This design was run with a modified .lib file in place of the original IHP SG13G2 PDK's. Gate delays, capacitances and power were changed (see the excerpt below), so these are not the results of the original IHP SG13G2. The PDK's .lef, .gds and wire RC files are unchanged.

**config.mk**
```make
export PLATFORM = ihp-sg13g2
export DESIGN_NAME = vram_arbiter_flat
export DESIGN_NICKNAME = d
export VERILOG_FILES = /design/src/rtl/vram_if.sv /design/src/rtl/vram_arbiter.sv /design/src/flat_wrapper.sv
export SDC_FILE = /design/constraint.sdc
export NUM_CORES = 1
export LEC_CHECK = 0
export ABC_AREA = 1
export BUFFER_PORTS_ARGS = -buffer_cell sg13g2_buf_2
export CAP_MARGIN = 10
export CELL_PAD_IN_SITES_DETAIL_PLACEMENT = 1
export CELL_PAD_IN_SITES_GLOBAL_PLACEMENT = 1
export CORE_MARGIN = 24
export CORE_UTILIZATION = 29
export CTS_CLUSTER_SIZE = 8
export DETAILED_ROUTE_END_ITERATION = 7
export LIB_FILES = /design/modified/sg13g2_stdcell_typ_1p20V_25C.lib
export PLACE_DENSITY_LB_ADDON = 0.1
export SLEW_MARGIN = 20
export SYNTH_ARGS = -nofsm -noshare
export SYNTH_HDL_FRONTEND = slang
export SYNTH_SLANG_ARGS = --single-unit
```
**constraint.sdc**
```tcl
create_clock -name clk -period 1.45 [get_ports clk]
set_input_delay 0.145 -clock clk [delete_from_list [all_inputs] [get_ports clk]]
set_output_delay 0.145 -clock clk [all_outputs]
set_load 0.005 [all_outputs]
```
**src/rtl/vram_if.sv**
```systemverilog
// Bus bundle between the VRAM arbiter, its three requesters and the single-port RAM.
// A request is held high until the one-cycle ack pulse; read data follows one cycle after the ack with its rvalid.
interface vram_if;
  logic [15:0] dispcnt;

  logic        disp_req;
  logic [15:0] disp_addr;
  logic [15:0] disp_rdata;
  logic        disp_rvalid;

  logic        cpu_req;
  logic        cpu_we;
  logic [1:0]  cpu_be;
  logic [15:0] cpu_addr;
  logic [15:0] cpu_wdata;
  logic        cpu_ack;
  logic [15:0] cpu_rdata;
  logic        cpu_rvalid;

  logic        dma_req;
  logic        dma_we;
  logic [1:0]  dma_be;
  logic [15:0] dma_addr;
  logic [15:0] dma_wdata;
  logic        dma_burst;
  logic        dma_ack;
  logic [15:0] dma_rdata;
  logic        dma_rvalid;

  logic [15:0] mem_addr;
  logic        mem_we;
  logic [1:0]  mem_be;
  logic [15:0] mem_wdata;
  logic [15:0] mem_rdata;

  modport slave (
    input  dispcnt,
    input  disp_req, disp_addr,
    output disp_rdata, disp_rvalid,
    input  cpu_req, cpu_we, cpu_be, cpu_addr, cpu_wdata,
    output cpu_ack, cpu_rdata, cpu_rvalid,
    input  dma_req, dma_we, dma_be, dma_addr, dma_wdata, dma_burst,
    output dma_ack, dma_rdata, dma_rvalid,
    output mem_addr, mem_we, mem_be, mem_wdata,
    input  mem_rdata
  );

  modport master (
    output dispcnt,
    output disp_req, disp_addr,
    input  disp_rdata, disp_rvalid,
    output cpu_req, cpu_we, cpu_be, cpu_addr, cpu_wdata,
    input  cpu_ack, cpu_rdata, cpu_rvalid,
    output dma_req, dma_we, dma_be, dma_addr, dma_wdata, dma_burst,
    input  dma_ack, dma_rdata, dma_rvalid,
    input  mem_addr, mem_we, mem_be, mem_wdata,
    output mem_rdata
  );
endinterface

```
**src/rtl/vram_arbiter.sv**
```systemverilog
// Single-port VRAM arbiter: display fetch has absolute priority, CPU and DMA share the rest
// round-robin (DMA can lock with dma_burst). Applies GBA VRAM mirroring and byte-write rules.
module vram_arbiter (
  input  logic       clk,
  input  logic       rst,
  vram_if.slave      bus,
  output logic [1:0] o_dbg_tag,
  output logic       o_dbg_rr_last
);

  typedef enum logic [1:0] {
    PORT_NONE = 2'd0,
    PORT_DISP = 2'd1,
    PORT_CPU  = 2'd2,
    PORT_DMA  = 2'd3
  } port_e;

  typedef enum logic {
    RR_CPU = 1'b0,
    RR_DMA = 1'b1
  } rr_e;

  port_e       r_tag;
  port_e       w_tag_nxt;
  port_e       w_win;
  rr_e         r_rr_last;
  rr_e         w_rr_nxt;

  logic [15:0] r_disp_rdata;
  logic [15:0] r_cpu_rdata;
  logic [15:0] r_dma_rdata;

  logic        w_req_we;
  logic [1:0]  w_req_be;
  logic [15:0] w_req_addr;
  logic [15:0] w_req_wdata;
  logic [15:0] w_map_addr;
  logic [15:0] w_obj_base;
  logic        w_obj_region;
  logic [7:0]  w_byte;

  logic        w_mem_we;
  logic [1:0]  w_mem_be;
  logic [15:0] w_mem_addr;
  logic [15:0] w_mem_wdata;

  logic        w_disp_rvalid;
  logic        w_cpu_rvalid;
  logic        w_dma_rvalid;

  // Winner selection; nothing is granted while reset is held.
  always_comb begin
    w_win = PORT_NONE;
    if (!rst) begin
      if (bus.disp_req) begin
        w_win = PORT_DISP;
      end else if (bus.dma_req && bus.dma_burst) begin
        w_win = PORT_DMA;
      end else if (bus.cpu_req && bus.dma_req) begin
        w_win = (r_rr_last == RR_DMA) ? PORT_CPU : PORT_DMA;
      end else if (bus.cpu_req) begin
        w_win = PORT_CPU;
      end else if (bus.dma_req) begin
        w_win = PORT_DMA;
      end
    end
  end

  // Route the winning port's request onto a common set of wires.
  always_comb begin
    w_req_we    = 1'b0;
    w_req_be    = 2'b00;
    w_req_addr  = 16'h0000;
    w_req_wdata = 16'h0000;
    unique case (w_win)
      PORT_DISP: begin
        w_req_be   = 2'b11;
        w_req_addr = bus.disp_addr;
      end
      PORT_CPU: begin
        w_req_we    = bus.cpu_we;
        w_req_be    = bus.cpu_be;
        w_req_addr  = bus.cpu_addr;
        w_req_wdata = bus.cpu_wdata;
      end
      PORT_DMA: begin
        w_req_we    = bus.dma_we;
        w_req_be    = bus.dma_be;
        w_req_addr  = bus.dma_addr;
        w_req_wdata = bus.dma_wdata;
      end
      default: ;
    endcase
  end

  // 0xC000-0xFFFF aliases onto 0x8000-0xBFFF (subtracting 0x4000 only flips bit 14).
  assign w_map_addr   = (w_req_addr[15:14] == 2'b11) ? {2'b10, w_req_addr[13:0]} : w_req_addr;
  assign w_obj_base   = (bus.dispcnt[2:0] >= 3'd3) ? 16'hA000 : 16'h8000;
  assign w_obj_region = (w_map_addr >= w_obj_base);
  assign w_byte       = w_req_be[0] ? w_req_wdata[7:0] : w_req_wdata[15:8];

  // Byte writes below the object area are replicated; byte writes into it are swallowed.
  always_comb begin
    w_mem_addr  = 16'h0000;
    w_mem_we    = 1'b0;
    w_mem_be    = 2'b00;
    w_mem_wdata = 16'h0000;
    if (w_win != PORT_NONE) begin
      w_mem_addr = w_map_addr;
      if (!w_req_we) begin
        w_mem_be = 2'b11;
      end else begin
        unique case (w_req_be)
          2'b11: begin
            w_mem_we    = 1'b1;
            w_mem_be    = 2'b11;
            w_mem_wdata = w_req_wdata;
          end
          2'b01, 2'b10: begin
            if (!w_obj_region) begin
              w_mem_we    = 1'b1;
              w_mem_be    = 2'b11;
              w_mem_wdata = {w_byte, w_byte};
            end
          end
          default: ;
        endcase
      end
    end
  end

  // Next-state: response tag follows read grants, rr_last follows CPU/DMA grants.
  always_comb begin
    w_tag_nxt = PORT_NONE;
    w_rr_nxt  = r_rr_last;
    if (w_win != PORT_NONE && !w_req_we) begin
      w_tag_nxt = w_win;
    end
    if (w_win == PORT_CPU) begin
      w_rr_nxt = RR_CPU;
    end else if (w_win == PORT_DMA) begin
      w_rr_nxt = RR_DMA;
    end
  end

  assign w_disp_rvalid = !rst && (r_tag == PORT_DISP);
  assign w_cpu_rvalid  = !rst && (r_tag == PORT_CPU);
  assign w_dma_rvalid  = !rst && (r_tag == PORT_DMA);

  always_ff @(posedge clk) begin
    if (rst) begin
      r_tag        <= PORT_NONE;
      r_rr_last    <= RR_DMA;
      r_disp_rdata <= 16'h0000;
      r_cpu_rdata  <= 16'h0000;
      r_dma_rdata  <= 16'h0000;
    end else begin
      r_tag     <= w_tag_nxt;
      r_rr_last <= w_rr_nxt;
      if (w_disp_rvalid) r_disp_rdata <= bus.mem_rdata;
      if (w_cpu_rvalid)  r_cpu_rdata  <= bus.mem_rdata;
      if (w_dma_rvalid)  r_dma_rdata  <= bus.mem_rdata;
    end
  end

  // Read data is forwarded straight from the RAM in the valid cycle, held registers otherwise.
  assign bus.disp_rvalid = w_disp_rvalid;
  assign bus.cpu_rvalid  = w_cpu_rvalid;
  assign bus.dma_rvalid  = w_dma_rvalid;
  assign bus.disp_rdata  = rst ? 16'h0000 : (w_disp_rvalid ? bus.mem_rdata : r_disp_rdata);
  assign bus.cpu_rdata   = rst ? 16'h0000 : (w_cpu_rvalid  ? bus.mem_rdata : r_cpu_rdata);
  assign bus.dma_rdata   = rst ? 16'h0000 : (w_dma_rvalid  ? bus.mem_rdata : r_dma_rdata);

  assign bus.cpu_ack   = (w_win == PORT_CPU);
  assign bus.dma_ack   = (w_win == PORT_DMA);
  assign bus.mem_addr  = w_mem_addr;
  assign bus.mem_we    = w_mem_we;
  assign bus.mem_be    = w_mem_be;
  assign bus.mem_wdata = w_mem_wdata;

  assign o_dbg_tag     = r_tag;
  assign o_dbg_rr_last = r_rr_last;

endmodule

```
**src/flat_wrapper.sv**
```systemverilog
// flat-port wrapper written by rule: the top's interface ports become plain ports
module vram_arbiter_flat 
  (clk, rst, o_dbg_tag, o_dbg_rr_last, bus_dispcnt, bus_disp_req, bus_disp_addr, bus_disp_rdata, bus_disp_rvalid, bus_cpu_req, bus_cpu_we, bus_cpu_be, bus_cpu_addr, bus_cpu_wdata, bus_cpu_ack, bus_cpu_rdata, bus_cpu_rvalid, bus_dma_req, bus_dma_we, bus_dma_be, bus_dma_addr, bus_dma_wdata, bus_dma_burst, bus_dma_ack, bus_dma_rdata, bus_dma_rvalid, bus_mem_addr, bus_mem_we, bus_mem_be, bus_mem_wdata, bus_mem_rdata);
  vram_if bus_i ();
  input  logic clk;
  input  logic rst;
  output logic [1:0] o_dbg_tag;
  output logic o_dbg_rr_last;
  input wire logic [$bits(bus_i.dispcnt)-1:0] bus_dispcnt;
  input wire logic [$bits(bus_i.disp_req)-1:0] bus_disp_req;
  input wire logic [$bits(bus_i.disp_addr)-1:0] bus_disp_addr;
  output wire logic [$bits(bus_i.disp_rdata)-1:0] bus_disp_rdata;
  output wire logic [$bits(bus_i.disp_rvalid)-1:0] bus_disp_rvalid;
  input wire logic [$bits(bus_i.cpu_req)-1:0] bus_cpu_req;
  input wire logic [$bits(bus_i.cpu_we)-1:0] bus_cpu_we;
  input wire logic [$bits(bus_i.cpu_be)-1:0] bus_cpu_be;
  input wire logic [$bits(bus_i.cpu_addr)-1:0] bus_cpu_addr;
  input wire logic [$bits(bus_i.cpu_wdata)-1:0] bus_cpu_wdata;
  output wire logic [$bits(bus_i.cpu_ack)-1:0] bus_cpu_ack;
  output wire logic [$bits(bus_i.cpu_rdata)-1:0] bus_cpu_rdata;
  output wire logic [$bits(bus_i.cpu_rvalid)-1:0] bus_cpu_rvalid;
  input wire logic [$bits(bus_i.dma_req)-1:0] bus_dma_req;
  input wire logic [$bits(bus_i.dma_we)-1:0] bus_dma_we;
  input wire logic [$bits(bus_i.dma_be)-1:0] bus_dma_be;
  input wire logic [$bits(bus_i.dma_addr)-1:0] bus_dma_addr;
  input wire logic [$bits(bus_i.dma_wdata)-1:0] bus_dma_wdata;
  input wire logic [$bits(bus_i.dma_burst)-1:0] bus_dma_burst;
  output wire logic [$bits(bus_i.dma_ack)-1:0] bus_dma_ack;
  output wire logic [$bits(bus_i.dma_rdata)-1:0] bus_dma_rdata;
  output wire logic [$bits(bus_i.dma_rvalid)-1:0] bus_dma_rvalid;
  output wire logic [$bits(bus_i.mem_addr)-1:0] bus_mem_addr;
  output wire logic [$bits(bus_i.mem_we)-1:0] bus_mem_we;
  output wire logic [$bits(bus_i.mem_be)-1:0] bus_mem_be;
  output wire logic [$bits(bus_i.mem_wdata)-1:0] bus_mem_wdata;
  input wire logic [$bits(bus_i.mem_rdata)-1:0] bus_mem_rdata;
  assign bus_i.dispcnt = bus_dispcnt;
  assign bus_i.disp_req = bus_disp_req;
  assign bus_i.disp_addr = bus_disp_addr;
  assign bus_disp_rdata = bus_i.disp_rdata;
  assign bus_disp_rvalid = bus_i.disp_rvalid;
  assign bus_i.cpu_req = bus_cpu_req;
  assign bus_i.cpu_we = bus_cpu_we;
  assign bus_i.cpu_be = bus_cpu_be;
  assign bus_i.cpu_addr = bus_cpu_addr;
  assign bus_i.cpu_wdata = bus_cpu_wdata;
  assign bus_cpu_ack = bus_i.cpu_ack;
  assign bus_cpu_rdata = bus_i.cpu_rdata;
  assign bus_cpu_rvalid = bus_i.cpu_rvalid;
  assign bus_i.dma_req = bus_dma_req;
  assign bus_i.dma_we = bus_dma_we;
  assign bus_i.dma_be = bus_dma_be;
  assign bus_i.dma_addr = bus_dma_addr;
  assign bus_i.dma_wdata = bus_dma_wdata;
  assign bus_i.dma_burst = bus_dma_burst;
  assign bus_dma_ack = bus_i.dma_ack;
  assign bus_dma_rdata = bus_i.dma_rdata;
  assign bus_dma_rvalid = bus_i.dma_rvalid;
  assign bus_mem_addr = bus_i.mem_addr;
  assign bus_mem_we = bus_i.mem_we;
  assign bus_mem_be = bus_i.mem_be;
  assign bus_mem_wdata = bus_i.mem_wdata;
  assign bus_i.mem_rdata = bus_mem_rdata;
  vram_arbiter u_core (.clk(clk), .rst(rst), .bus(bus_i), .o_dbg_tag(o_dbg_tag), .o_dbg_rr_last(o_dbg_rr_last));
endmodule
```
**ihp-sg13g2_excerpts/config.mk**
```make
# From ihp-sg13g2/config.mk (excerpt)
# A value set with ?= is a default, which the design's own settings replace.
export DONT_USE_CELLS += \
sg13g2_lgcp_1 \
sg13g2_sighold \
sg13g2_slgcp_1 \
sg13g2_dfrbp_2
export MIN_ROUTING_LAYER    ?= Metal2
export MAX_ROUTING_LAYER    ?= Metal5
```
**ihp-sg13g2_excerpts/tech.lef**
```lef
# From ihp-sg13g2/lef/sg13g2_tech.lef (excerpt)
LAYER Metal1
  TYPE ROUTING ;
  DIRECTION HORIZONTAL ;
  PITCH 0.42 ;
  WIDTH 0.16 ;
END Metal1
LAYER Metal2
  TYPE ROUTING ;
  DIRECTION VERTICAL ;
  PITCH 0.48 ;
  WIDTH 0.20 ;
END Metal2
LAYER Metal3
  TYPE ROUTING ;
  DIRECTION HORIZONTAL ;
  PITCH 0.42 ;
  WIDTH 0.20 ;
END Metal3
LAYER Metal4
  TYPE ROUTING ;
  DIRECTION VERTICAL ;
  PITCH 0.48 ;
  WIDTH 0.20 ;
END Metal4
LAYER Metal5
  TYPE ROUTING ;
  DIRECTION HORIZONTAL ;
  PITCH 0.42 ;
  WIDTH 0.20 ;
END Metal5
# From ihp-sg13g2/lef/sg13g2_stdcell.lef (excerpt)
SITE CoreSite
  CLASS CORE ;
  SIZE 0.48 BY 3.78 ;
END CoreSite
```
**ihp-sg13g2_excerpts/setRC.tcl**
```tcl
# From ihp-sg13g2/setRC.tcl (excerpt)
# kohm/um and pF/um, for estimates until the routed wires are extracted.
set_layer_rc -layer Metal2 -resistance 2.53519E-03 -capacitance 1.69121E-04
set_layer_rc -layer Metal3 -resistance 1.54329E-03 -capacitance 1.82832E-04
set_layer_rc -layer Metal4 -resistance 6.31424E-04 -capacitance 1.66454E-04
set_layer_rc -layer Metal5 -resistance 6.84051E-04 -capacitance 8.57431E-05
set_wire_rc -signal -resistance 2.07259E-03 -capacitance 1.73072E-04
set_wire_rc -clock -resistance 2.48603E-03 -capacitance 1.44812E-04
```
**ihp-sg13g2_excerpts/modified/cells.lib**
```liberty
/* modified .lib: these are not the original PDK's values */
/* Excerpt of the modified library that the flow read. Cells: for some kinds of gate, the type with
   the most total area after synthesis of the first run. Some cells of the worst setup path after
   layout of the first run are included. Some of that path's arcs have their delay table, with only
   the index points near the path's slews and loads. Further tables are examples, with their first
   few index points only. Other cells, attributes and tables are omitted. */
/* /design/modified/sg13g2_stdcell_typ_1p20V_25C.lib (modified) */
library (sg13g2_stdcell_typ_1p20V_25C) {
  delay_model : table_lookup;
  capacitive_load_unit (1,pf);
  leakage_power_unit : "1pW";
  time_unit : "1ns";
  voltage_unit : "1V";
  nom_voltage : 1.2;
  power_lut_template (POWER_7x7ds1) {
    variable_1 : input_transition_time;
    variable_2 : total_output_net_capacitance;
  }
  lu_table_template (TIMING_DELAY_7x7ds1) {
    variable_1 : input_net_transition;
    variable_2 : total_output_net_capacitance;
  }
  power_lut_template (passive_POWER_7x1ds1) {
    variable_1 : input_transition_time;
  }
  cell (sg13g2_a22oi_1) {
    area : 10.8486;
    cell_leakage_power : 86.0963;
    pin (Y) {
      direction : "output";
      function : "!((A1*A2)+(B1*B2))";
      timing () {
        related_pin : "A1";
        timing_sense : negative_unate;
        timing_type : combinational;
        cell_rise (TIMING_DELAY_7x7ds1) {
          index_1 ("0.0186, 0.0966, 0.174");
          index_2 ("0.001, 0.0234");
          values ( \
            "0.0751647, 0.257914", \
            "0.114019, 0.30421", \
            "0.137124, 0.342745" \
          );
        }
      }
    }
    pin (A1) {
      direction : "input";
      capacitance : 0.00338293;
    }
    pin (A2) {
      direction : "input";
      capacitance : 0.0033743;
    }
    pin (B1) {
      direction : "input";
      capacitance : 0.00331128;
    }
    pin (B2) {
      direction : "input";
      capacitance : 0.00328678;
    }
  }
  cell (sg13g2_and2_1) {
    area : 9.072;
    cell_leakage_power : 74.3094;
    pin (X) {
      direction : "output";
      function : "(A*B)";
      timing () {
        related_pin : "A";
        timing_sense : positive_unate;
        timing_type : combinational;
        cell_rise (TIMING_DELAY_7x7ds1) {
          index_1 ("0.0186, 0.0966, 0.174");
          index_2 ("0.001, 0.0234, 0.039");
          values ( \
            "0.0649715, 0.13238, 0.175209", \
            "0.0965175, 0.16488, 0.207635", \
            "0.117219, 0.186391, 0.229367" \
          );
        }
      }
    }
    pin (A) {
      direction : "input";
      capacitance : 0.00233916;
    }
    pin (B) {
      direction : "input";
      capacitance : 0.00233323;
    }
  }
  cell (sg13g2_buf_1) {
    area : 7.2576;
    cell_leakage_power : 69.4997;
    pin (X) {
      direction : "output";
      function : "A";
    }
    pin (A) {
      direction : "input";
      capacitance : 0.00224076;
    }
  }
  cell (sg13g2_buf_2) {
    area : 9.072;
    pin (X) {
      direction : "output";
      function : "A";
      timing () {
        related_pin : "A";
        timing_sense : positive_unate;
        timing_type : combinational;
        cell_rise (TIMING_DELAY_7x7ds1) {
          index_1 ("0.0186, 0.0966, 0.174, 0.3294");
          index_2 ("0.001, 0.0468, 0.078");
          values ( \
            "0.0594324, 0.133774, 0.180165", \
            "0.0991189, 0.174606, 0.220946", \
            "0.124797, 0.201855, 0.248266", \
            "0.16196, 0.2435, 0.289155" \
          );
        }
      }
    }
    pin (A) {
      direction : "input";
      capacitance : 0.00259307;
    }
  }
  cell (sg13g2_dfrbpq_1) {
    area : 48.9888;
    cell_leakage_power : 362.466;
    pin (Q) {
      direction : "output";
      function : "IQ";
    }
    pin (CLK) {
      direction : "input";
      capacitance : 0.00282507;
      internal_power () {
        rise_power (passive_POWER_7x1ds1) {
          index_1 ("0.0186, 0.0966");
          values ( \
            "0.0123724, 0.0119398" \
          );
        }
      }
    }
    pin (D) {
      direction : "input";
      capacitance : 0.00144801;
    }
    pin (RESET_B) {
      direction : "input";
      capacitance : 0.00518839;
    }
    ff (IQ,IQN) {
      clear : "RESET_B'";
      clocked_on : "CLK";
      next_state : "D";
    }
  }
  cell (sg13g2_dfrbpq_2) {
    area : 50.8032;
    pin (Q) {
      direction : "output";
      function : "IQ";
      timing () {
        related_pin : "CLK";
        timing_sense : non_unate;
        timing_type : rising_edge;
        cell_fall (TIMING_DELAY_7x7ds1) {
          index_1 ("0.0186, 0.0966");
          index_2 ("0.001, 0.0468");
          values ( \
            "0.168464, 0.231461", \
            "0.206417, 0.269341" \
          );
        }
      }
    }
    pin (CLK) {
      direction : "input";
      capacitance : 0.00283464;
    }
    pin (D) {
      direction : "input";
      capacitance : 0.00145175;
    }
    pin (RESET_B) {
      direction : "input";
      capacitance : 0.00523333;
    }
    ff (IQ,IQN) {
      clear : "RESET_B'";
      clocked_on : "CLK";
      next_state : "D";
    }
  }
  cell (sg13g2_inv_1) {
    area : 5.4432;
    cell_leakage_power : 36.5419;
    pin (Y) {
      direction : "output";
      function : "!(A)";
      timing () {
        related_pin : "A";
        timing_sense : negative_unate;
        timing_type : combinational;
        cell_rise (TIMING_DELAY_7x7ds1) {
          index_1 ("0.0186, 0.0966");
          index_2 ("0.001, 0.0234, 0.039");
          values ( \
            "0.0232381, 0.0959335, 0.144795", \
            "0.0450117, 0.143938, 0.194746" \
          );
        }
      }
    }
    pin (A) {
      direction : "input";
      capacitance : 0.00252336;
    }
  }
  cell (sg13g2_nand2_2) {
    area : 10.8864;
    pin (Y) {
      direction : "output";
      function : "!(A*B)";
      timing () {
        related_pin : "A";
        timing_sense : negative_unate;
        timing_type : combinational;
        cell_rise (TIMING_DELAY_7x7ds1) {
          index_1 ("0.0186, 0.0966, 0.174");
          index_2 ("0.001, 0.0468");
          values ( \
            "0.0269871, 0.114435", \
            "0.0514429, 0.170745", \
            "0.0632594, 0.215111" \
          );
        }
      }
    }
    pin (A) {
      direction : "input";
      capacitance : 0.00598303;
    }
    pin (B) {
      direction : "input";
      capacitance : 0.00611305;
    }
  }
  cell (sg13g2_nand3_1) {
    area : 9.072;
    cell_leakage_power : 55.7983;
    pin (Y) {
      direction : "output";
      function : "!(A*B*C)";
      internal_power () {
        related_pin : "C";
        rise_power (POWER_7x7ds1) {
          index_1 ("0.0186, 0.0966");
          index_2 ("0.001, 0.0234");
          values ( \
            "0.00388838, 0.00390808", \
            "0.00353736, 0.00373168" \
          );
        }
      }
    }
    pin (A) {
      direction : "input";
      capacitance : 0.00308135;
    }
    pin (B) {
      direction : "input";
      capacitance : 0.00322015;
    }
    pin (C) {
      direction : "input";
      capacitance : 0.00318771;
    }
  }
  cell (sg13g2_nor2b_1) {
    area : 9.072;
    cell_leakage_power : 98.9961;
    pin (Y) {
      direction : "output";
      function : "!(A+!B_N)";
      timing () {
        related_pin : "A";
        timing_sense : negative_unate;
        timing_type : combinational;
        cell_fall (TIMING_DELAY_7x7ds1) {
          index_1 ("0.0186, 0.0966");
          index_2 ("0.001, 0.0234, 0.039");
          values ( \
            "0.0279871, 0.094352, 0.13851", \
            "0.0551414, 0.153329, 0.201322" \
          );
        }
      }
    }
    pin (A) {
      direction : "input";
      capacitance : 0.00239725;
    }
    pin (B_N) {
      direction : "input";
      capacitance : 0.00185806;
    }
  }
  cell (sg13g2_nor3_1) {
    area : 9.072;
    pin (Y) {
      direction : "output";
      function : "!(A+B+C)";
      timing () {
        related_pin : "C";
        timing_sense : negative_unate;
        timing_type : combinational;
        cell_rise (TIMING_DELAY_7x7ds1) {
          index_1 ("0.0186, 0.0966, 0.174");
          index_2 ("0.001, 0.0234");
          values ( \
            "0.0703616, 0.327556", \
            "0.102308, 0.36521", \
            "0.123389, 0.404028" \
          );
        }
      }
    }
    pin (A) {
      direction : "input";
      capacitance : 0.002469;
    }
    pin (B) {
      direction : "input";
      capacitance : 0.00247825;
    }
    pin (C) {
      direction : "input";
      capacitance : 0.00237698;
    }
  }
  cell (sg13g2_o21ai_1) {
    area : 9.072;
    cell_leakage_power : 108.91;
    pin (Y) {
      direction : "output";
      function : "!((A1+A2)*B1)";
      timing () {
        related_pin : "A2";
        timing_sense : negative_unate;
        timing_type : combinational;
        cell_fall (TIMING_DELAY_7x7ds1) {
          index_1 ("0.0966, 0.174, 0.3294");
          index_2 ("0.001, 0.0234");
          values ( \
            "0.0525551, 0.141742", \
            "0.0632279, 0.166028", \
            "0.0758535, 0.205136" \
          );
        }
      }
      internal_power () {
        related_pin : "B1";
        rise_power (POWER_7x7ds1) {
          index_1 ("0.0186, 0.0966, 0.174");
          index_2 ("0.001, 0.0234, 0.039");
          values ( \
            "0.00274456, 0.00357685, 0.00356449", \
            "0.00249601, 0.00319434, 0.0032575", \
            "0.00273631, 0.00295991, 0.00318089" \
          );
        }
      }
    }
    pin (A1) {
      direction : "input";
      capacitance : 0.00289953;
    }
    pin (A2) {
      direction : "input";
      capacitance : 0.00287292;
    }
    pin (B1) {
      direction : "input";
      capacitance : 0.00276028;
    }
  }
  cell (sg13g2_or3_1) {
    area : 12.7008;
    cell_leakage_power : 86.5653;
    pin (X) {
      direction : "output";
      function : "(A+B+C)";
      timing () {
        related_pin : "A";
        timing_sense : positive_unate;
        timing_type : combinational;
        cell_rise (TIMING_DELAY_7x7ds1) {
          index_1 ("0.0186, 0.0966");
          index_2 ("0.001, 0.0234");
          values ( \
            "0.0735943, 0.150705", \
            "0.120204, 0.197764" \
          );
        }
      }
    }
    pin (A) {
      direction : "input";
      capacitance : 0.00225698;
    }
    pin (B) {
      direction : "input";
      capacitance : 0.00219904;
    }
    pin (C) {
      direction : "input";
      capacitance : 0.00209068;
    }
  }
  cell (sg13g2_tiehi) {
    area : 7.2576;
    cell_leakage_power : 32.517;
    pin (L_HI) {
      direction : "output";
      function : "1";
    }
  }
}
```
(results with the modified .lib)
Use of the excerpt's cells after synthesis of the first run --
Cells by type:
- dfrbpq_1 | count 51, area 2498.4 um^2
- o21ai_1 | count 109, area 988.8 um^2
- nand3_1 | count 57, area 517.1 um^2
- inv_1 | count 82, area 446.3 um^2
- nor2b_1 | count 18, area 163.3 um^2
- a22oi_1 | count 14, area 151.9 um^2
- buf_1 | count 20, area 145.2 um^2
- and2_1 | count 10, area 90.7 um^2
- nor3_1 | count 8, area 72.6 um^2
- buf_2 | count 3, area 27.2 um^2
- nand2_2 | count 2, area 21.8 um^2
- or3_1 | count 1, area 12.7 um^2
- tiehi | count 1, area 7.3 um^2
- types not in the excerpt (12) | count 56, area 531.6 um^2
- total | count 432, area 5674.9 um^2

Slew, load and delay along the final worst setup path of the first run --
Loads are pin plus wire capacitance. Wire resistance can move a delay away from a plain table lookup.
Launch: path type flip-flop to output port, clock arrival at the launching flip-flop 0.1863 ns
Arcs:
- dfrbpq_2 | pins CLK -> Q, edge in and out rise -> fall, wire delay to the input 0.0000 ns, slew at the input 0.0323 ns, fanout 2, output load 0.0113 pF, arc delay 0.1892 ns
- nand2_2 | pins A -> Y, edge in and out fall -> rise, wire delay to the input 0.0002 ns, slew at the input 0.0311 ns, fanout 2, output load 0.0075 pF, arc delay 0.0441 ns
- nor2b_1 | pins A -> Y, edge in and out rise -> fall, wire delay to the input 0.0000 ns, slew at the input 0.0399 ns, fanout 1, output load 0.0038 pF, arc delay 0.0450 ns
- o21ai_1 | pins A1 -> Y, edge in and out fall -> rise, wire delay to the input 0.0000 ns, slew at the input 0.0330 ns, fanout 5, output load 0.0197 pF, arc delay 0.1708 ns
- buf_2 | pins A -> X, edge in and out rise -> rise, wire delay to the input 0.0002 ns, slew at the input 0.1855 ns, fanout 2, output load 0.0150 pF, arc delay 0.1511 ns
- o21ai_1 | pins A1 -> Y, edge in and out rise -> fall, wire delay to the input 0.0001 ns, slew at the input 0.0495 ns, fanout 2, output load 0.0088 pF, arc delay 0.0768 ns
- nor3_2 | pins C -> Y, edge in and out fall -> rise, wire delay to the input 0.0001 ns, slew at the input 0.0594 ns, fanout 1, output load 0.0037 pF, arc delay 0.0905 ns
- o21ai_1 | pins A1 -> Y, edge in and out rise -> fall, wire delay to the input 0.0000 ns, slew at the input 0.0837 ns, fanout 2, output load 0.0176 pF, arc delay 0.1210 ns
- buf_8 | pins A -> X, edge in and out fall -> fall, wire delay to the input 0.0004 ns, slew at the input 0.1018 ns, fanout 6, output load 0.0410 pF, arc delay 0.1230 ns
- nor3_1 | pins C -> Y, edge in and out fall -> rise, wire delay to the input 0.0004 ns, slew at the input 0.0343 ns, fanout 2, output load 0.0100 pF, arc delay 0.1810 ns
- o21ai_1 | pins A2 -> Y, edge in and out rise -> fall, wire delay to the input 0.0001 ns, slew at the input 0.2097 ns, fanout 1, output load 0.0050 pF, arc delay 0.0855 ns
- inv_1 | pins A -> Y, edge in and out fall -> rise, wire delay to the input 0.0000 ns, slew at the input 0.0512 ns, fanout 1, output load 0.0038 pF, arc delay 0.0429 ns
- buf_2 | pins A -> X, edge in and out rise -> rise, wire delay to the input 0.0000 ns, slew at the input 0.0334 ns, fanout 1, output load 0.0103 pF, arc delay 0.0820 ns
At the end point: arrival 1.5908 ns, required time 1.3050 ns, setup slack -0.2858 ns

(results with the modified .lib)
==> impl_metrics.toml, run 1 <==
[cts]
cts_buffer_depth = 2
cts_made_buffers = 9
clock_latency_ns = 0.19
cts-htree-levels = 3
clk_pin_slew_ns = 0.03
clock-root-buffer = "buf_8"
cts_tree = "done"
cts_num_sinks = 51
hold_buffers = 0

[critical_path]
required_ns = 1.31
worst_r2r_path_depth = 10
crit_arrival_ns = 1.59
worst_setup_path_start_kind = "flop"
critical_path_class = "reg2out"
rrSetupSlack_ns = 0.15
crit-reg2reg-launch = "u_core.o_dbg_rr_last$_SDFFE_PP1P_"
cp-end-kind = "output port"
cp_max_fo = 6
rr_endpoint = "u_core.o_dbg_tag[0]$_SDFF_PP0_"

[min_path]
hold_path_startpoint = "bus_mem_rdata[8]"
hold-path-cell-count = 3
hold_path_end = "u_core.r_cpu_rdata[8]$_DFF_P_"
hold_class = "in2reg"

[synthesis]
yosys_warnings = 1
ys_ff_latch = 51
synth_common_cells = "o21ai_1, inv_1, nand3_1"
syn_area_mm2 = 0.00568
synth.distinct_cells = 25
yosys.area.top_type = "dfrbpq_1"
postSynthCellCount = 432
synth.area.top_cells = "dfrbpq_1, o21ai_1, nand3_1, inv_1, nor2b_1"
yosysSeqAreaShare_pct = 44.0
yosysTopAreaCellShare_pct = 44.0
synth_most_common_cell = "o21ai_1"
synth_flop_cell = "dfrbpq_1"
syn_area_per_cell_um2 = 13.1

[drt]
wl_metal4_um = 174
avgViaCountPerCell = 4.91
drt_iter0_markers = 174
drc_errors = 0
wl_metal3_um = 9460
drt_wl_total_um = 20500
wl_metal2_um = 10900
drt-pass1-iter-count = 4
ant_nets = 0
dr_total_vias = 3808
routedWlPerCell_um = 26.5

[layout]
drive_above_1_share_pct = 39.2
syn2layout_area_growth_pct = 61.9
antenna_cells = 0
final_nets = 897

[floorplan]
tap_cells = 0
placementRows = 36
design.core.area_mm2 = 0.0190
initial_core_util_pct = 29.9
die_x_um = 188
die_h_um = 188
die_area_mm2 = 0.0353
num_io_pins = 215

[power_and_ir_drop]
switchingPower_mw = 0.655
pwr-share-seq_pct = 58.7
power_leakage_nw = 350
ir_drop_mv = 5.11
combPwrFrac_pct = 16.8
power_mw = 3.81
p_sw_share_pct = 17.2
power.internal_mw = 3.16
pwr-share-clk_pct = 24.4
pwr_density_cell_mw_per_mm2 = 415

[sta]
hold_violations = 0
drv_slew = 0
period_share_pct = 120
setup_ws_ns = -0.286
rsz0062_at_grt = "true"
fin_tns_setup_ns = -5.31
period_minus_slack_ns = 1.74
slew_headroom_pct = 90.8
worst_clock_skew_ns = 0.00198
max_freq_mhz = 576
worstMarginPinSlew_ns = 0.231
drv_fanout = 0
setup_viol = 23

[global_routing]
grt_max_degree = 9
grt_usage_pct = 7.54
grt_overflow_total = 0
antenna_found_initial = 0
grt_first_pass_wirelength_um = 30000
grt_pass1_vias = 4210

[place]
dp_hpwl_um = 17600
gp_routability_congestion = 0.603
port_buffers = 201

[flow_run]
max-cap-violations = 0

[run_status]
status = "finished, violations left"
violations = "negative setup slack"
==> worst max-delay path by stage <==
stage	start	slack, ns	end	cells past startpoint
6_report	u_core.o_dbg_rr_last$_SDFFE_PP1P_	-0.29	bus_mem_wdata[10]	12
5_1_grt	u_core.o_dbg_rr_last$_SDFFE_PP1P_	-0.45	bus_mem_wdata[12]	14
4_1_cts	u_core.o_dbg_rr_last$_SDFFE_PP1P_	-0.32	bus_mem_wdata[12]	13
3_5_place_dp	bus_disp_req	-0.22	bus_mem_wdata[7]	16
3_3_place_gp	bus_dma_burst	-0.20	bus_mem_wdata[4]	14
2_1_floorplan	u_core.o_dbg_rr_last$_SDFFE_PP1P_	0.05	bus_mem_be[1]	12
==> area by class of cell <==
cell class              instances  area (µm²)
repair buffers                308        3050
fillers                      1443        9820
clock buffers                  14         258
multi-input cells             265        2510
inverters                      87         501
tie cells                      51         370
flip-flops and latches         51        2500
==> state kept, by name (all words and copies together), names as in the netlist <==
signal and flops:
u_core.o_dbg_rr_last 1, u_core.r_dma_rdata 16, u_core.r_disp_rdata 16, u_core.r_cpu_rdata 16
u_core.o_dbg_tag 2
==> cell families (layout without fill, tap and decap cells) <==
family | after synthesis | in the layout | share of synthesized area (%)
compound gates | 125 | 125 | 20.5
flops | 51 | 51 | 44.0
simple gates | 140 | 140 | 22.3
other cells | 1 | 51 | 0.128
buf+inv | 115 | 409 | 13.0
==> routing by layer <==
metal   global-route usage [%]  vias up  part of all wire [%]
Metal5                       0        -                     0
Metal4                       0        0                  0.85
Metal3                    12.5       30                    46
Metal2                    18.3     1691                    53
Metal1                       -     2087                     -
==> through the flow <==
| stage | hold slack [ns] | worst slack, ns | cell area, µm² | cells | utilization (%) |
|---|---|---|---|---|---|
| floorplan | 0.300 | 0.0539 | 6040 | 482 | - |
| global placement | 0.301 | -0.199 | 8460 | 754 | 44.5 |
| detailed placement | 0.303 | -0.224 | 8460 | 754 | 44.5 |
| CTS | 0.176 | -0.316 | 8850 | 770 | 46.5 |
| global route | 0.183 | -0.454 | 9190 | 776 | 48.3 |
| finish | 0.185 | -0.286 | 9190 | 776 | 48.3 |
==> power groups by stage <==
stage | logic, mW | registers [mW] | clock network (mW)
5_1_grt | 0.708 | 2.24 | 1.01
2_1_floorplan | 0.248 | 2.26 | 0
6_report | 0.642 | 2.24 | 0.932
3_5_place_dp | 0.580 | 2.26 | 0
4_1_cts | 0.604 | 2.24 | 0.958
3_3_place_gp | 0.566 | 2.26 | 0
==> critical path, cell delays in order (launching register included) <==
cell	delay, ns
dfrbpq_2	0.19
nand2_2	0.04
nor2b_1	0.04
o21ai_1	0.17
buf_2	0.15
o21ai_1	0.08
nor3_2	0.09
o21ai_1	0.12
buf_8	0.12
nor3_1	0.18
o21ai_1	0.09
inv_1	0.04
buf_2	0.08
==> placed cells by master, fill, tap and decap left out <==
| cell | n |
|---|---|
| nor2_1 | 14 |
| and2_1 | 10 |
| nor2b_1 | 16 |
| buf_1 | 61 |
| a21o_1 | 1 |
| a21oi_1 | 1 |
| buf_4 | 7 |
| nand3_1 | 57 |
| inv_1 | 76 |
| or2_1 | 1 |
| buf_8 | 24 |
| nor3_2 | 10 |
| inv_4 | 2 |
| nor3_1 | 2 |
| nor2_2 | 12 |
| buf_16 | 3 |
| or3_1 | 1 |
| buf_2 | 227 |
| dfrbpq_1 | 50 |
| a22oi_1 | 14 |
| tiehi | 51 |
| nand2_1 | 8 |
| o21ai_1 | 109 |
| nor2b_2 | 3 |
| nand2_2 | 6 |
| dfrbpq_2 | 1 |
| inv_2 | 9 |
==> what timing repair did <==
action | CTS | global route
gates resized for setup | 20 | 49
pin swaps | 9 | 14
setup buffers | 3 | 8
setup endpoints to repair | 44 | 73
No activity file was read; power rests on OpenSTA's default activity.
==> run 2, diff against run 1 <==
--- a/config.mk
+++ b/config.mk
@@ -11,7 +11,8 @@
 export CELL_PAD_IN_SITES_DETAIL_PLACEMENT = 1
 export CELL_PAD_IN_SITES_GLOBAL_PLACEMENT = 1
 export CORE_MARGIN = 24
-export CORE_UTILIZATION = 29
+export CORE_UTILIZATION = 30
+export CTS_BUF_LIST = sg13g2_buf_4 sg13g2_buf_8
 export CTS_CLUSTER_SIZE = 8
 export DETAILED_ROUTE_END_ITERATION = 7
 export LIB_FILES = /design/modified/sg13g2_stdcell_typ_1p20V_25C.lib
(results with the modified .lib)
==> impl_metrics.toml, run 2 (synthesis gave the netlist of run 1 again) <==
[place]
dp_cells = 731
dpl-instance-area_mm2 = 0.00828
gp_routability_congestion = 0.563
port_buffers = 201
dp_hpwl_um = 17900

[layout]
drive_above_1_share_pct = 39.3
design_area_mm2 = 0.00919
final_common_cell = "buf_2"
fillers = 1382
antenna_cells = 0
syn2layout_area_growth_pct = 62.0
reg.largest.list = "u_core.r_cpu_rdata: 16 flops, u_core.r_disp_rdata: 16 flops, u_core.r_dma_rdata: 16 flops"
utilization_pct = 50.6
finalNonFillerCells = 777
final_cell_mix = "buf_2, o21ai_1, inv_1, buf_1, nand3_1"
final_nets = 898

[global_routing]
grt_pass1_vias = 4118
antenna_found_initial = 0
grt_max_degree = 9
grt_overflow_total = 0
grt_first_pass_wirelength_um = 30300
grt_usage_pct = 8.00

[power_and_ir_drop]
pwr_density_cell_mw_per_mm2 = 378
ir_drop_mv = 13.9
power_leakage_nw = 317

[drt]
drc_errors = 0
drt_iter0_markers = 149
drt-pass1-iter-count = 4
drt_wl_total_um = 21200
dr_total_vias = 3792
avgViaCountPerCell = 4.88
routedWlPerCell_um = 27.3
ant_nets = 0

[run_status]
violations = "negative setup slack"
status = "finished, violations left"

[sta]
fin_hold_ws_ns = 0.109
worstMarginPinSlew_ns = 0.217
drv_slew = 0
drv_fanout = 0
max_freq_mhz = 554
worst_clock_skew_ns = 0.00463
period_share_pct = 124
slew_headroom_pct = 91.4
period_minus_slack_ns = 1.80
fin_tns_setup_ns = -7.95
setup_ws_ns = -0.355
rsz0062_at_grt = "true"
setup_viol = 33
hold_violations = 0

[cts]
cts-htree-levels = 3
cts_made_buffers = 9
cts_buffer_depth = 2
clock_latency_ns = 0.25
cts_tree = "done"
cts_num_sinks = 51
clk_pin_slew_ns = 0.06
clock-root-buffer = "buf_4"
hold_buffers = 0

[min_path]
hold_path_startpoint = "bus_mem_rdata[9]"
hold-path-cell-count = 3
hold_class = "in2reg"

[critical_path]
critical_path_class = "reg2out"
cp-startpoint = "u_core.o_dbg_rr_last$_SDFFE_PP1P_"
crit_arrival_ns = 1.66
worst_setup_path_start_kind = "flop"
rr_endpoint = "u_core.o_dbg_tag[0]$_SDFF_PP0_"
crit_path_end = "bus_mem_wdata[13]"
required_ns = 1.31
crit-reg2reg-launch = "u_core.o_dbg_rr_last$_SDFFE_PP1P_"
cp-end-kind = "output port"
worst_r2r_path_depth = 11
cp_max_fo = 5
rrSetupSlack_ns = 0.15

[floorplan]
die_h_um = 186
die_area_mm2 = 0.0344
num_io_pins = 215
placementRows = 35
design.core.area_mm2 = 0.0182
tap_cells = 0
initial_core_util_pct = 31.2
die_x_um = 186

[flow_run]
max-cap-violations = 0
run 2: changes by cell type in the layout (fill, tap and decap cells not counted), moves of 2 or more:
| cell | previous run | this run |
|---|---|---|
| buf_8 | 24 | 15 |
| buf_4 | 7 | 15 |
| inv_1 | 76 | 81 |
| buf_2 | 227 | 223 |
| buf_16 | 3 | 5 |
| inv_2 | 9 | 7 |
| inv_4 | 2 | 4 |
| nor2b_1 | 16 | 14 |
| nor2b_2 | 3 | 5 |
run 2: how the worst min path moves through the flow:
| stage | to | slack, ns |
|---|---|---|
| floorplan | u_core.r_cpu_rdata[0]$_DFF_P_ | 0.30 |
| global placement | u_core.r_disp_rdata[3]$_DFF_P_ | 0.30 |
| detailed placement | u_core.r_dma_rdata[0]$_DFF_P_ | 0.30 |
| CTS | u_core.r_dma_rdata[9]$_DFF_P_ | 0.1 |
| global route | u_core.r_dma_rdata[9]$_DFF_P_ | 0.09 |
| finish | u_core.r_dma_rdata[9]$_DFF_P_ | 0.11 |
run 2: metal layers:
metal	up-vias	global-route usage [%]	wire length, µm
Metal1	2087	-	-
Metal2	1687	19.9	11800
Metal3	18	12.9	9350
Metal4	0	0	49
Metal5	-	0	0
run 2: per-stage QoR:
step	power [mW]	worst slack (ns)
after detailed placement	2.82	-0.282
after global routing	3.62	-0.521
after global placement	2.80	-0.258
after CTS	3.46	-0.419
final	3.48	-0.355
after floorplan	2.50	0.0539
run 2: cell type report:
type,instances,area (µm²),share of cell area [%]
clock buffers,9,131,1.42
clock inverters,5,27.2,0.296
inverters,87,508,5.53
multi-input cells,265,2530,27.5
flip-flops and latches,51,2500,27.2
tie cells,51,370,4.03
repair buffers,309,3130,34.0
run 2: power breakdown:
part / total (mW) / internal [mW] / switching (mW)
registers: 2.23 / 2.21 / 0.0144
clock network: 0.590 / 0.269 / 0.321
logic: 0.661 / 0.369 / 0.291
run 2: what timing repair did:
action,4_1_cts,5_1_grt
resized for setup,36,42
pin swaps,13,24
endpoints found under the setup margin,71,83
setup buffers,19,18
run 2: critical path, cell delays in order, from the launching register on:
cell,delay (ns)
dfrbpq_2,0.20
nand2_2,0.05
o21ai_1,0.07
buf_2,0.10
inv_2,0.04
nand2_2,0.11
buf_8,0.12
buf_8,0.08
nor2b_1,0.07
nor2_1,0.08
o21ai_1,0.08
inv_1,0.06
nor3_2,0.14
o21ai_1,0.09
inv_1,0.04
buf_2,0.08
==> run 3, diff against run 2 <==
--- a/config.mk
+++ b/config.mk
@@ -8,15 +8,13 @@
 export ABC_AREA = 1
 export BUFFER_PORTS_ARGS = -buffer_cell sg13g2_buf_2
 export CAP_MARGIN = 10
-export CELL_PAD_IN_SITES_DETAIL_PLACEMENT = 1
-export CELL_PAD_IN_SITES_GLOBAL_PLACEMENT = 1
 export CORE_MARGIN = 24
-export CORE_UTILIZATION = 30
+export CORE_UTILIZATION = 42
 export CTS_BUF_LIST = sg13g2_buf_4 sg13g2_buf_8
 export CTS_CLUSTER_SIZE = 8
 export DETAILED_ROUTE_END_ITERATION = 7
 export LIB_FILES = /design/modified/sg13g2_stdcell_typ_1p20V_25C.lib
-export PLACE_DENSITY_LB_ADDON = 0.1
+export PLACE_DENSITY = 0.8
 export SLEW_MARGIN = 20
 export SYNTH_ARGS = -nofsm -noshare
 export SYNTH_HDL_FRONTEND = slang
(results with the modified .lib)
==> impl_metrics.toml, run 3 (synthesis gave the netlist of run 1 again) <==
[floorplan]
placementRows = 30
num_io_pins = 215
die_area_mm2 = 0.0270
die_x_um = 164
initial_core_util_pct = 43.1
design.core.area_mm2 = 0.0132
tap_cells = 0
die_h_um = 164

[power_and_ir_drop]
power_mw = 3.42
switchingPower_mw = 0.599
pwr-share-clk_pct = 16.6
p_sw_share_pct = 17.5
pwr-share-seq_pct = 65.2
ir_drop_mv = 5.46
power.internal_mw = 2.82
pwr_density_cell_mw_per_mm2 = 380
combPwrFrac_pct = 18.2
power_leakage_nw = 199

[cts]
cts_made_buffers = 9
cts-htree-levels = 3
cts_tree = "done"
clock-root-buffer = "buf_4"
clock_latency_ns = 0.25
cts_buffer_depth = 2
cts_num_sinks = 51
hold_buffers = 0
clk_pin_slew_ns = 0.05

[min_path]
hold_path_startpoint = "bus_mem_rdata[15]"
hold_class = "in2reg"

[global_routing]
grt_max_degree = 9
grt_first_pass_wirelength_um = 27700
grt_overflow_total = 0
grt_pass1_vias = 3916
grt_usage_pct = 9.31
antenna_found_initial = 0

[place]
port_buffers = 201
dp_hpwl_um = 15700
gp_routability_congestion = 0.601
dp_cells = 735

[drt]
drt_wl_total_um = 19200
wl_metal3_um = 8300
wl_metal4_um = 774
drt_iter0_markers = 217
avgViaCountPerCell = 5.20
drt-pass1-iter-count = 5
routedWlPerCell_um = 24.7
drc_errors = 0
wl_metal2_um = 10100
dr_total_vias = 4043
ant_nets = 0

[sta]
drv_slew = 0
slew_headroom_pct = 90.3
period_minus_slack_ns = 1.87
drv_fanout = 0
period_share_pct = 129
worstMarginPinSlew_ns = 0.244
worst_clock_skew_ns = 0.00516
hold_violations = 0
setup_viol = 34
setup_ws_ns = -0.416
rsz0062_at_grt = "true"
max_freq_mhz = 536

[critical_path]
worst_setup_path_start_kind = "flop"
crit-reg2reg-launch = "u_core.o_dbg_rr_last$_SDFFE_PP1P_"
cp_max_fo = 3
cp-end-kind = "output port"
cp-startpoint = "u_core.o_dbg_rr_last$_SDFFE_PP1P_"
critical_path_class = "reg2out"
required_ns = 1.31
crit_arrival_ns = 1.72

[layout]
finalNonFillerCells = 778
final_nets = 899
reg.largest.list = "u_core.r_cpu_rdata: 16 flops, u_core.r_disp_rdata: 16 flops, u_core.r_dma_rdata: 16 flops"
final_cell_mix = "buf_2, o21ai_1, inv_1, buf_1, nand3_1"
drive_above_1_share_pct = 38.4
final_common_cell = "buf_2"
antenna_cells = 0
syn2layout_area_growth_pct = 58.6

[flow_run]
max-cap-violations = 0

[run_status]
status = "finished, violations left"
violations = "negative setup slack"
## run 3: worst max-delay path, cell delays in order (launching register included)
cell and delay, ns:
dfrbpq_2 0.20, nand2_2 0.04, o21ai_1 0.10, buf_2 0.13, nor3_1 0.23, nor3_2 0.12, o21ai_1 0.14, buf_1 0.13
nand2_2 0.08, buf_1 0.10, nand2_1 0.07, inv_1 0.06, buf_2 0.09
## run 3: power groups by stage
| stage | combinational, mW | sequential, mW | clock, mW |
|---|---|---|---|
| final | 0.623 | 2.23 | 0.566 |
| after global routing | 0.681 | 2.23 | 0.646 |
| after CTS | 0.578 | 2.23 | 0.589 |
| after detailed placement | 0.551 | 2.26 | 0 |
| after floorplan | 0.248 | 2.26 | 0 |
| after global placement | 0.533 | 2.26 | 0 |
## run 3: cell type report
| type | instances | area [µm²] |
|---|---|---|
| Clock buffer | 9 | 131 |
| Inverter | 87 | 510 |
| Clock inverter | 5 | 27.2 |
| Tie cell | 51 | 370 |
| Sequential cell | 51 | 2500 |
| Timing Repair Buffer | 310 | 2920 |
| Fill cell | 663 | 4170 |
| Multi-Input combinational cell | 265 | 2540 |
## run 3: stage by stage
stage | area (µm²) | hold WS [ns] | TNS, ns | utilization (%) | setup WS (ns)
floorplan | 6040 | 0.300 | 0 | - | 0.0539
global placement | 8300 | 0.300 | -1.64 | 63.0 | -0.123
detailed placement | 8310 | 0.303 | -3.57 | 63.1 | -0.200
CTS | 8700 | 0.103 | -7.30 | 66.0 | -0.320
global route | 9000 | 0.0974 | -13.48 | 68.3 | -0.561
finish | 9000 | 0.116 | -8.41 | 68.3 | -0.416
## run 3: path summary, 6_finish.rpt
| path | end | cells after the start | slack, ns |
|---|---|---|---|
| worst max-delay path | bus_mem_we | 12 | -0.42 |
| worst max register to register | u_core.o_dbg_tag[0]$_SDFF_PP0_ | 10 | 0.14 |
| worst min-delay path | u_core.r_dma_rdata[15]$_DFF_P_ | 3 | 0.12 |
| worst min register to register | u_core.r_disp_rdata[2]$_DFF_P_ | 2 | 0.32 |
## run 3: routing by layer
metal / global-route usage [%] / part of all wire (%) / vias up
Metal5: 0 / 0 / -
Metal1: - / - / 2088
Metal4: 0.153 / 4.0 / 0
Metal2: 23.9 / 53 / 1789
Metal3: 14.3 / 43 / 166
## run 3: repair_timing
action / CTS / global route
setup endpoints to repair: 65 / 74
setup buffers: 12 / 20
resized for setup: 29 / 35
pin swaps: 13 / 19
